$ cat config.mk
export PLATFORM = asap7
export DESIGN_NAME = param_shift_engine_flat
export DESIGN_NICKNAME = d
export VERILOG_FILES = /design/src/rtl/param_shift_engine_if.sv /design/src/rtl/param_shift_engine.sv /design/src/flat_wrapper.sv
export SDC_FILE = /design/constraint.sdc
export NUM_CORES = 1
export LEC_CHECK = 0
export BUFFER_PORTS_ARGS = -buffer_cell BUFx2_ASAP7_75t_R
export CAP_MARGIN = 20
export CORE_AREA = 1 1 12.4 12.6
export CORNER = BC
export CTS_CLUSTER_DIAMETER = 8
export DETAILED_ROUTE_END_ITERATION = 6
export DIE_AREA = 0 0 13.4 13.6
export MAX_ROUTING_LAYER = M5
export PLACE_DENSITY_LB_ADDON = 0.2
export SLEW_MARGIN = 10
export SYNTH_ARGS = -nofsm -noshare
export SYNTH_HDL_FRONTEND = slang
export SYNTH_SLANG_ARGS = --single-unit
$ cat constraint.sdc
# times in ps, capacitances in fF
create_clock -name clk -period 260 [get_ports clk]
set_input_delay 13 -clock clk [delete_from_list [all_inputs] [get_ports clk]]
set_output_delay 13 -clock clk [all_outputs]
set_load 2 [all_outputs]
$ cat src/rtl/param_shift_engine_if.sv
`default_nettype none
// +----------------------------------------------------------------------------+
// | Module   : param_shift_engine_if                                          |
// | Purpose  : Command / data / status bundle between a control FSM and the   |
// |            param_shift_engine data register.                              |
// | Signals  : cmd[2:0], cmd_valid, cmd_ready, shamt, d, sin, abort,          |
// |            q, sout, sout_valid, busy, done                                |
// | Modports : master - command issuer (drives cmd/shamt/d/sin/abort)         |
// |            slave  - the engine (drives q/sout/status)                     |
// | Revision : 1.0 - initial release                                          |
// +----------------------------------------------------------------------------+
interface param_shift_engine_if #(
  parameter int WIDTH   = 16,
  parameter int SHAMT_W = $clog2(WIDTH)
);
  logic [2:0]         cmd;
  logic               cmd_valid;
  logic               cmd_ready;
  logic [SHAMT_W-1:0] shamt;
  logic [WIDTH-1:0]   d;
  logic               sin;
  logic               abort;
  logic [WIDTH-1:0]   q;
  logic               sout;
  logic               sout_valid;
  logic               busy;
  logic               done;

  modport master (
    output cmd, cmd_valid, shamt, d, sin, abort,
    input  cmd_ready, q, sout, sout_valid, busy, done
  );

  modport slave (
    input  cmd, cmd_valid, shamt, d, sin, abort,
    output cmd_ready, q, sout, sout_valid, busy, done
  );
endinterface
`default_nettype wire

$ cat src/rtl/param_shift_engine.sv
`default_nettype none
// +----------------------------------------------------------------------------+
// | Module   : param_shift_engine                                             |
// | Purpose  : WIDTH-bit data register with command-per-operation semantics:  |
// |            single-cycle load / barrel shift / rotate, and multi-cycle     |
// |            MSB-first serial-out and serial-in transfers with abort.       |
// | Ports    : clk    - rising-edge clock                                     |
// |            res_n  - asynchronous active-low reset                         |
// |            bus    - param_shift_engine_if.slave (command, data, status)   |
// | Opcodes  : 000 LOAD, 001 SHL, 010 SHR, 011 ASR, 100 ROL, 101 ROR,         |
// |            110 SER_OUT, 111 SER_IN                                        |
// | Revision : 1.0 - initial release                                          |
// +----------------------------------------------------------------------------+
module param_shift_engine #(
  parameter int WIDTH   = 16,
  parameter int SHAMT_W = $clog2(WIDTH),
  parameter int CNT_W   = $clog2(WIDTH + 1)
) (
  input  wire logic            clk,
  input  wire logic            res_n,
  param_shift_engine_if.slave  bus
);

  localparam logic [2:0] OP_LOAD    = 3'b000;
  localparam logic [2:0] OP_SHL     = 3'b001;
  localparam logic [2:0] OP_SHR     = 3'b010;
  localparam logic [2:0] OP_ASR     = 3'b011;
  localparam logic [2:0] OP_ROL     = 3'b100;
  localparam logic [2:0] OP_ROR     = 3'b101;
  localparam logic [2:0] OP_SER_OUT = 3'b110;
  localparam logic [2:0] OP_SER_IN  = 3'b111;

  localparam logic [CNT_W-1:0] LAST_CNT = CNT_W'(WIDTH - 1);

  typedef enum logic [1:0] {
    ST_IDLE    = 2'd0,
    ST_SER_OUT = 2'd1,
    ST_SER_IN  = 2'd2
  } state_t;

  state_t             r_state;
  state_t             w_state_nxt;
  logic [WIDTH-1:0]   r_q;
  logic [WIDTH-1:0]   w_q_nxt;
  logic [CNT_W-1:0]   r_count;
  logic [CNT_W-1:0]   w_count_nxt;
  logic               r_done;
  logic               w_done_nxt;

  // Barrel-shift datapath, evaluated every cycle from the current register.
  logic [SHAMT_W-1:0]   w_rot_amt;
  logic [2*WIDTH-1:0]   w_rol_full;
  logic [2*WIDTH-1:0]   w_ror_full;
  logic [WIDTH-1:0]     w_shl;
  logic [WIDTH-1:0]     w_shr;
  logic [WIDTH-1:0]     w_asr;

  // Rotation is modulo WIDTH; only matters for non-power-of-2 widths.
  assign w_rot_amt  = SHAMT_W'(32'(bus.shamt) % 32'(WIDTH));
  // Rotating the doubled word lets one shifter produce the wrapped bits.
  assign w_rol_full = {r_q, r_q} << w_rot_amt;
  assign w_ror_full = {r_q, r_q} >> w_rot_amt;
  // Shifts by >= WIDTH naturally yield all-zero / all-sign results.
  assign w_shl      = r_q << bus.shamt;
  assign w_shr      = r_q >> bus.shamt;
  assign w_asr      = $unsigned($signed(r_q) >>> bus.shamt);

  always_ff @(posedge clk or negedge res_n) begin
    if (!res_n) begin
      r_state <= ST_IDLE;
      r_q     <= '0;
      r_count <= '0;
      r_done  <= 1'b0;
    end else begin
      r_state <= w_state_nxt;
      r_q     <= w_q_nxt;
      r_count <= w_count_nxt;
      r_done  <= w_done_nxt;
    end
  end

  always_comb begin
    w_state_nxt = r_state;
    w_q_nxt     = r_q;
    w_count_nxt = r_count;
    w_done_nxt  = 1'b0;
    case (r_state)
      ST_IDLE: begin
        if (bus.cmd_valid) begin
          case (bus.cmd)
            OP_LOAD: begin w_q_nxt = bus.d;                      w_done_nxt = 1'b1; end
            OP_SHL:  begin w_q_nxt = w_shl;                      w_done_nxt = 1'b1; end
            OP_SHR:  begin w_q_nxt = w_shr;                      w_done_nxt = 1'b1; end
            OP_ASR:  begin w_q_nxt = w_asr;                      w_done_nxt = 1'b1; end
            OP_ROL:  begin w_q_nxt = w_rol_full[2*WIDTH-1:WIDTH]; w_done_nxt = 1'b1; end
            OP_ROR:  begin w_q_nxt = w_ror_full[WIDTH-1:0];      w_done_nxt = 1'b1; end
            OP_SER_OUT: begin
              w_state_nxt = ST_SER_OUT;
              w_count_nxt = '0;
            end
            OP_SER_IN: begin
              w_state_nxt = ST_SER_IN;
              w_count_nxt = '0;
            end
            default: ;
          endcase
        end
      end
      ST_SER_OUT, ST_SER_IN: begin
        // The shift for this cycle happens even when aborting.
        if (r_state == ST_SER_OUT) begin
          w_q_nxt = {r_q[WIDTH-2:0], 1'b0};
        end else begin
          w_q_nxt = {r_q[WIDTH-2:0], bus.sin};
        end
        if (bus.abort) begin
          w_state_nxt = ST_IDLE;
          w_count_nxt = '0;
        end else if (r_count == LAST_CNT) begin
          w_state_nxt = ST_IDLE;
          w_count_nxt = '0;
          w_done_nxt  = 1'b1;
        end else begin
          w_count_nxt = r_count + 1'b1;
        end
      end
      default: begin
        w_state_nxt = ST_IDLE;
        w_count_nxt = '0;
      end
    endcase
  end

  assign bus.q          = r_q;
  assign bus.done       = r_done;
  assign bus.busy       = (r_state != ST_IDLE);
  assign bus.cmd_ready  = (r_state == ST_IDLE);
  assign bus.sout_valid = (r_state == ST_SER_OUT);
  assign bus.sout       = (r_state == ST_SER_OUT) ? r_q[WIDTH-1] : 1'b0;

endmodule
`default_nettype wire

$ cat src/flat_wrapper.sv
// flat-port wrapper written by rule: the top's interface ports become plain ports
module param_shift_engine_flat 
#(
  parameter int WIDTH   = 16,
  parameter int SHAMT_W = $clog2(WIDTH),
  parameter int CNT_W   = $clog2(WIDTH + 1)
)
  (clk, res_n, bus_cmd, bus_cmd_valid, bus_shamt, bus_d, bus_sin, bus_abort, bus_cmd_ready, bus_q, bus_sout, bus_sout_valid, bus_busy, bus_done);
  param_shift_engine_if #(.WIDTH(WIDTH), .SHAMT_W(SHAMT_W)) bus_i ();
  input  wire logic clk;
  input  wire logic res_n;
  input wire logic [$bits(bus_i.cmd)-1:0] bus_cmd;
  input wire logic [$bits(bus_i.cmd_valid)-1:0] bus_cmd_valid;
  input wire logic [$bits(bus_i.shamt)-1:0] bus_shamt;
  input wire logic [$bits(bus_i.d)-1:0] bus_d;
  input wire logic [$bits(bus_i.sin)-1:0] bus_sin;
  input wire logic [$bits(bus_i.abort)-1:0] bus_abort;
  output wire logic [$bits(bus_i.cmd_ready)-1:0] bus_cmd_ready;
  output wire logic [$bits(bus_i.q)-1:0] bus_q;
  output wire logic [$bits(bus_i.sout)-1:0] bus_sout;
  output wire logic [$bits(bus_i.sout_valid)-1:0] bus_sout_valid;
  output wire logic [$bits(bus_i.busy)-1:0] bus_busy;
  output wire logic [$bits(bus_i.done)-1:0] bus_done;
  assign bus_i.cmd = bus_cmd;
  assign bus_i.cmd_valid = bus_cmd_valid;
  assign bus_i.shamt = bus_shamt;
  assign bus_i.d = bus_d;
  assign bus_i.sin = bus_sin;
  assign bus_i.abort = bus_abort;
  assign bus_cmd_ready = bus_i.cmd_ready;
  assign bus_q = bus_i.q;
  assign bus_sout = bus_i.sout;
  assign bus_sout_valid = bus_i.sout_valid;
  assign bus_busy = bus_i.busy;
  assign bus_done = bus_i.done;
  param_shift_engine #(.WIDTH(WIDTH), .SHAMT_W(SHAMT_W), .CNT_W(CNT_W)) u_core (.clk(clk), .res_n(res_n), .bus(bus_i));
endmodule
### Word level (Yosys, flattened, before mapping)

Cells that the tools add are included.
W data, S select, Z words.

| storage, ports and cells | value |
|---|---|
| output and inout port bits | 21 |
| bits of input ports | 28 |
| register bits after elaboration | 24 |
| logic and storage cells | 55 |

| operators by class | value |
|---|---|
| equal/unequal tests | 15 |
| shift operators | 5 |
| reductions and logical operators | 10 |
| add/subtract/negate cells | 1 |
| multiplexer cells | 20 |

Operators by type and width:

| kind | number |
|---|---|
| $pmux W16 S6 | 1 |
| $pmux W16 S2 | 1 |
| $shl A32 B4 Y32 | 1 |
| $shr A32 B4 Y16 | 1 |
| $mux W5 | 4 |
| $mux W16 | 1 |
| $shl A16 B4 Y16 | 1 |
| $shr A16 B4 Y16 | 1 |
| $sshr A16 B4 Y16 | 1 |
| $eq A3 B3 Y1 const B | 4 |
| $pmux W5 S2 | 1 |
| $pmux W2 S2 | 2 |
| $ne A7 B1 Y1 const B | 1 |
| $eq A3 B2 Y1 const B | 2 |
| $mux W1 | 6 |
| $mux W2 | 3 |
| $reduce_and A3 Y1 | 2 |
| $reduce_or A6 Y1 | 1 |
| $add A5 B1 Y5 const B | 1 |
| $eq A5 B4 Y1 const B | 1 |
| $ne A2 B2 Y1 const B | 2 |
| $reduce_bool A2 Y1 | 2 |
| $reduce_or A2 Y1 | 2 |
| $eq A3 B1 Y1 const B | 1 |
| other kinds (8) | 8 |

### Longest topological paths before layout

Gate-level depths: netlist (run 1).

| depth | value |
|---|---|
| depth in word-level cells | 5 |
| gate-level depth with buffers | 9 |
| depth with buffers taken out | 7 |

### Worst setup path after synthesis (run 1)

No wires, ideal clock.

| timing path | value |
|---|---|
| path kind | register to register |
| from | register u_core.r_q[15] (netlist: u_core.bus.q[15]) |
| to | register u_core.r_q[0] (netlist: u_core.bus.q[0]) |
| arrival | 210.5 ps |
| setup time | 14.9 ps |
| path buffers | 1 |
| data required time | 245.1 ps |
| clock period less this slack | 225.3 ps |
| slack | 34.7 ps |
| cell stages (with the launch flop) | 9 |
| path through | DFFASRHQNx1 -> BUFx3 -> AND2x4 -> AO21x1 -> OR4x1 -> AO33x2 -> OA211x2 -> AOI21x1 -> OA222x2 |

| on the way | value |
|---|---|
| longest elaborated chain between the ends | 4 |
| elaborated cells between the ends (all ways) | 8 |
| those cells by class | shift: 5; mux: 3 |

RTL lines:

| item | RTL line | RTL |
|---|---|---|
| start, declared | param_shift_engine.sv:43 | `logic [WIDTH-1:0] r_q;` |
| start signal, assigned | param_shift_engine.sv:76 | `r_q <= w_q_nxt;` |
| $shr A32 B4 Y16, or another cell as far along | param_shift_engine.sv:62 | `assign w_ror_full = {r_q, r_q} >> w_rot_amt;` |
| $pmux W16 S6 (*) | param_shift_engine.sv:90 | `case (bus.cmd)` |
| $mux W16 (*) | param_shift_engine.sv:89 | `if (bus.cmd_valid) begin` |
| $pmux W16 S2 (*) | param_shift_engine.sv:87 | `case (r_state)` |

Mark *: on every way between the ends. The rest lies on a longest branch, timed or not. The select of a mux whose other input is x is not followed.
A chain may end at the register's enable or synchronous reset.

### Final worst setup path (run 1)

Ends and elaborated chain as after synthesis.

==> results_dict.tcl, run 1 <==
set metrics [dict create \
    status "complete, but fails checks" \
    violations "negative hold slack" \
    drt-total-wl_um 1930 \
    routed_via_density 8.89 \
    critPathMaxStageDelay_ps 66 \
    slew_violations 0 \
    synthFlopType "DFFASRHQNx1" \
    crit_type "flip-flop to flip-flop" \
    finalCritPeriodShare_pct 92.2 \
    crit_fanout 8 \
    drt-m2-wl_um 648 \
    critPathRequiredTime_ps 292 \
    worstMarginPinSlew_ps 111 \
    cts_tree "done" \
    yosysTopAreaCellShare_pct 15.4 \
    dr.pass1.iters 4 \
    wl_per_cell_um 2.90 \
    netlist_instances 521 \
    dp_hpwl_um 1510 \
    grtUsageTotal_pct 16.4 \
    fin_skew_ps 4.69 \
    drt-initial-drc-count 171 \
    synthArstFlopShare_pct 100 \
    start_util_pct 46.1 \
    pin_count 49 \
    finalSetupViolCount 0 \
    multi_input_area_um2 45.0 \
    place.gp.congestion 0.758 \
    grt_max_degree 46 \
    fin_nets 610 \
    p_leak_nw 35.2 \
    regArea_um2 9.10 \
    fmaxAchievable_mhz 4170 \
    vias 5913 \
    synthToLayoutAreaGrowth_pct 10.6 \
    drive_above_1_share_pct 38.2 \
    clkTransAtPathRegs_ps 26 \
    core_um2 129 \
    placement.io_buffers 48 \
    cts_resized 0 \
    grt_pass1_wl_um 2850 \
    first_global_vias 5080 \
    hold_slack_ps -0.245 \
    rows 42 \
    dieArea_um2 182 \
    final_hold_viol_count 3 \
    worst_setup_path_start_kind "flip-flop" \
    ant_nets 0 \
    clk_root_buffer_cell "BUFx4" \
    syn_area_per_cell_um2 0.114 \
    synth.most_common_cell "AO21x1" \
    crit_chain "AND2x4 -> AO21x1 -> OR4x1 -> AO33x2 -> OA211x2 -> AOI21x1 -> OA222x2" \
    cts_buffers 3 \
    nFillCells 733 \
    synth.area.top_cells "DFFASRHQNx1, AO21x1, OA21x2" \
    cts_buffer_depth 2 \
    relSlewSlack_pct 65.2 \
    htreeDepth 1 \
    maxCapViolations 0 \
    yosysTopAreaCell "DFFASRHQNx1" \
    final_util_pct 51.0 \
    die_x_um 13.4 \
    ys_ff_latch 24 \
    path_delay_family "compound AO/OA/AOI/OAI gates" \
    grt-ovfl-total 0 \
    worst-path-stages 7 \
    rr_worst_depth 7 \
    drc 0 \
    yosysWarnings 1 \
    place_area_um2 64.8 \
    worstPathArrival_ps 272 \
    netlist_area_um2 59.3 \
    cts_setup_buffers 0 \
    rsz0062_at_grt "false" \
    cts_hold_repair.buffers 5 \
    clock_latency_ps 43 \
    m3_length_um 921 \
    clock-sinks 24 \
    critPathSlowestCell "DFFASRHQNx1" \
    peakVddDrop_mv 9.88 \
    finalSetupTns_ps 0 \
    m4_length_um 287 \
    synth.distinct_cells 44 \
    p_per_area_nw_per_um2 25600 \
    end_kind "flip-flop" \
    hp-class "primary input to async pin" \
    ys_seq_area_share_pct 15.4 \
    cp_num_buf_inv 0 \
    n_antenna_cell 0 \
    synth_commonest_cells "AO21x1, OA21x2, INVx1, AND2x2, BUFx2" \
    post-route-cell-area_um2 65.6 \
    fp.dieH_um 13.6 \
    layout_min_cycle_time_ps 240 \
]
## worst reg2reg max path, stage delays in order (launching register included)
cell and delay (ps):
DFFASRHQNx1 66, AND2x4 27, AO21x1 19, OR4x1 26, AO33x2 31, OA211x2 28
AOI21x1 9, OA222x2 26
## placed cells by master (no fill, tap or decap), types with 3 or more instances in the layout
master / count
AND2x2: 33
AND3x1: 18
AND4x1: 7
AO21x1: 72
AO221x1: 16
AO22x1: 21
AO32x1: 5
AOI211x1: 5
AOI21x1: 14
AOI221x1: 7
AOI22x1: 7
BUFx2: 53
BUFx3: 18
BUFx4: 3
BUFx6f: 3
DFFASRHQNx1: 24
INVx1: 34
NAND2x1: 29
NOR2x1: 17
NOR3x1: 3
OA211x2: 25
OA21x2: 43
OA222x2: 3
OA22x2: 6
OAI21x1: 18
OAI22x1: 6
OR2x2: 20
OR3x1: 22
OR4x1: 8
TIEHIx1: 24
## layout make-up
type                    instances  area share [%]
clock inverters                 1           0.111
well taps                      84            3.74
clock buffers                   3           0.467
multi-input cells             418            68.6
inverters                      37            2.60
flip-flops and latches         24            13.9
repair buffers                 74            8.96
tie cells                      24            1.60
## through the flow
stage               total power [mW]  std cells  setup WS, ps  hold slack, ps
global placement                1.57        656          24.5            26.7
detailed placement              1.58        656          20.9            27.4
global route                    1.73        665          16.3          0.0701
floorplan                       1.34        544          34.7           -3.90
finish                          1.68        665          20.3          -0.245
CTS                             1.66        665          21.1           0.770
## flip-flops by register name, indices dropped and copies added (netlist names)
signal,cells
u_core.bus.q,16
u_core.r_state,2
u_core.r_count,5
u_core.bus.done,1
## path summary, 6_finish.rpt
| path | from | endpoint | slack (ps) |
|---|---|---|---|
| max | u_core.bus.q[15] | u_core.bus.q[0] | 20 |
| min | res_n | u_core.bus.q[4] | -0.2 |
| max reg2reg | u_core.bus.q[15] | u_core.bus.q[0] | 20 |
| min reg2reg | u_core.r_count[4] | u_core.r_count[4] | 39 |
| max in group asynchronous | res_n | u_core.bus.q[15] | 236 |
| min in group clk | bus_d[14] | u_core.bus.q[14] | 0.1 |
## report_power, final
part / internal (mW) / switching, mW / leakage [nW] / total [mW]
Combinational: 0.612 / 0.664 / 32.3 / 1.28
Sequential: 0.210 / 0.109 / 2.67 / 0.319
Clock: 0.0302 / 0.0499 / 0.277 / 0.0800
Total: 0.853 / 0.823 / 35.2 / 1.68
## kinds of logic after synthesis
group	Yosys count	synth area share, %
AOI/OAI and AO/OA	255	50.5
and+or+nand+nor	161	24.9
buffers and inverters	78	8.63
DFF	24	15.4
xor gates and xnor gates	2	0.541
other	1	0.0738
## metal layers
layer / track usage, % / share of wire (%)
M3: 25.9 / 48
M2: 29.3 / 34
M7: - / 0
M5: 2.33 / 3.6
M6: - / 0
M4: 3.36 / 15
No activity file was read; power rests on OpenSTA's default activity.
==> run 2, diff against run 1 <==
==> constraint.sdc (replaced) <==
# times in ps, capacitances in fF
create_clock -name clk -period 245 [get_ports clk]
set_input_delay 12.25 -clock clk [delete_from_list [all_inputs] [get_ports clk]]
set_output_delay 12.25 -clock clk [all_outputs]
set_load 2 [all_outputs]
==> run 2 against run 1 <==
Compared with the run above: the run now ends clean; worst hold slack gained 1.2 ps; power rose by 9.0%; via count is 1.9% lower; clock skew is 1.6 ps lower; sequential power rose by 1%; global-route usage rose by 0.45 points; largest cell class unchanged; highest routed layer unchanged.
==> results_dict.tcl, run 2 (synthesis gave the netlist of run 1 again) <==
set metrics [dict create \
    peakVddDrop_mv 11.8 \
    finalSetupViolCount 0 \
    use_m3_pct 26.9 \
    grt_max_degree 31 \
    dieArea_um2 182 \
    critPathRequiredTime_ps 276 \
    synthToLayoutAreaGrowth_pct 12.9 \
    cts_setup_buffers 0 \
    die_x_um 13.4 \
    clock_latency_ps 43 \
    cts_buffers 3 \
    global_route.usage.m4_pct 3.71 \
    drt-total-wl_um 1950 \
    clk_root_buffer_cell "BUFx4" \
    crit_chain "AND2x2 -> AO21x1 -> AOI22x1 -> AND2x2 -> AO221x1 -> AO221x1 -> AO221x1" \
    grt_pass1_wl_um 2890 \
    largest_reg_flops 16 \
    critPathMaxStageDelay_ps 67 \
    wl_per_cell_um 2.86 \
    post-route-cell-area_um2 66.9 \
    fp.dieH_um 13.6 \
    p_per_area_nw_per_um2 27300 \
    cts_tree "done" \
    pin_count 49 \
    start_util_pct 46.1 \
    drive_above_1_share_pct 40.0 \
    path_delay_family "compound AO/OA/AOI/OAI gates" \
    core_um2 129 \
    worstPathArrival_ps 266 \
    first_global_vias 5048 \
    worstMarginPinSlew_ps 86.4 \
    fmaxAchievable_mhz 4260 \
    htreeDepth 1 \
    vias 5802 \
    clkTransAtPathRegs_ps 21 \
    cts_resized 0 \
    finalCritPeriodShare_pct 95.8 \
    rows 42 \
    drt-initial-drc-count 270 \
    cts_buffer_depth 2 \
    hp-class "primary input to flip-flop" \
    slew_violations 0 \
    m2_usage_pct 30.1 \
    layout_common_cells "AO21x1, BUFx2, OA21x2" \
    rsz0062_at_grt "false" \
    finalSetupTns_ps 0 \
    fin_nets 627 \
    relSlewSlack_pct 73.0 \
    final_hold_viol_count 0 \
    path_common_cell "AO221x1" \
    dr.pass1.iters 4 \
    worst_setup_path_start_kind "flip-flop" \
    grt_busiest_layer "M2" \
    place.gp.congestion 0.762 \
    fin_skew_ps 3.11 \
    routed_via_density 8.51 \
    place_area_um2 66.1 \
    maxCapViolations 0 \
    r2r_slack_ps 10 \
    placement.io_buffers 48 \
    dp_hpwl_um 1570 \
    clock-sinks 24 \
    layout_min_cycle_time_ps 235 \
    grtUsageTotal_pct 16.9 \
    cp_num_buf_inv 0 \
    end_kind "flip-flop" \
    critPathSlowestCell "DFFASRHQNx1" \
    crit_type "flip-flop to flip-flop" \
    p_leak_nw 36.3 \
    n_antenna_cell 0 \
    crit_fanout 8 \
    final_common_cell "AO21x1" \
    nFillCells 702 \
    drc 0 \
    grt-ovfl-total 0 \
    status "completed" \
    ant_nets 0 \
]
[run 2: cell types whose count changed in the layout (fill, tap and decap cells not counted), sizes merged]
cell	before	now
BUF	77	94
[run 2: layer usage]
layer / vias to the layer above / wire (µm)
M5: 0 / 50
M3: 595 / 946
M1: 2093 / -
M6: 0 / 0
M7: - / 0
M4: 55 / 295
M2: 3059 / 661
[run 2: tightest hold or removal path: stages]
cell and delay, ps:
BUFx2 11, OA21x2 16, OA222x2 18
[run 2: final cells by class]
cell class              count  area, µm²  share of cell area [%]
multi-input cells         418       45.0                    67.3
tie cells                  24       1.05                    1.57
repair buffers             91       7.23                    10.8
clock inverters             1     0.0729                   0.109
inverters                  37       1.71                    2.55
flip-flops and latches     24       9.10                    13.6
clock buffers               3      0.306                   0.458
well taps                  84       2.45                    3.66
[run 2: power breakdown]
| group | internal [mW] | switching [mW] |
|---|---|---|
| Clock | 0.0320 | 0.0547 |
| Combinational | 0.681 | 0.734 |
| Sequential | 0.223 | 0.100 |
[run 2: metrics by stage]
| step | hold slack (ps) | util [%] | total power, mW | cells | setup slack, ps |
|---|---|---|---|---|---|
| CTS | 0.292 | 52.0 | 1.81 | 682 | 14.3 |
| floorplan | -4.65 | - | 1.42 | 544 | 19.7 |
| detailed placement | 27.6 | 51.4 | 1.72 | 672 | 16.1 |
| global route | 0.00490 | 52.0 | 1.87 | 682 | 7.86 |
| global placement | 27.5 | 51.4 | 1.71 | 672 | 16.6 |
| finish | 0.915 | 52.0 | 1.83 | 682 | 10.2 |
[run 2: final timing paths]
kind	from	end	depth (start not counted)
hold / removal	bus_d[12]	u_core.bus.q[12]	3
min in group asynchronous	res_n	u_core.bus.q[2]	3
hold reg to reg	u_core.r_count[4]	u_core.r_count[4]	1
max in group asynchronous	res_n	u_core.bus.q[14]	3
setup reg to reg	u_core.bus.q[14]	u_core.bus.q[11]	7
setup / recovery	u_core.bus.q[14]	u_core.bus.q[11]	7
[run 2: timing repair]
action / in CTS / in global routing
setup endpoints to repair: 0 / 0
endpoints found under the hold margin: 29 / 0
hold buffers: 6 / 0
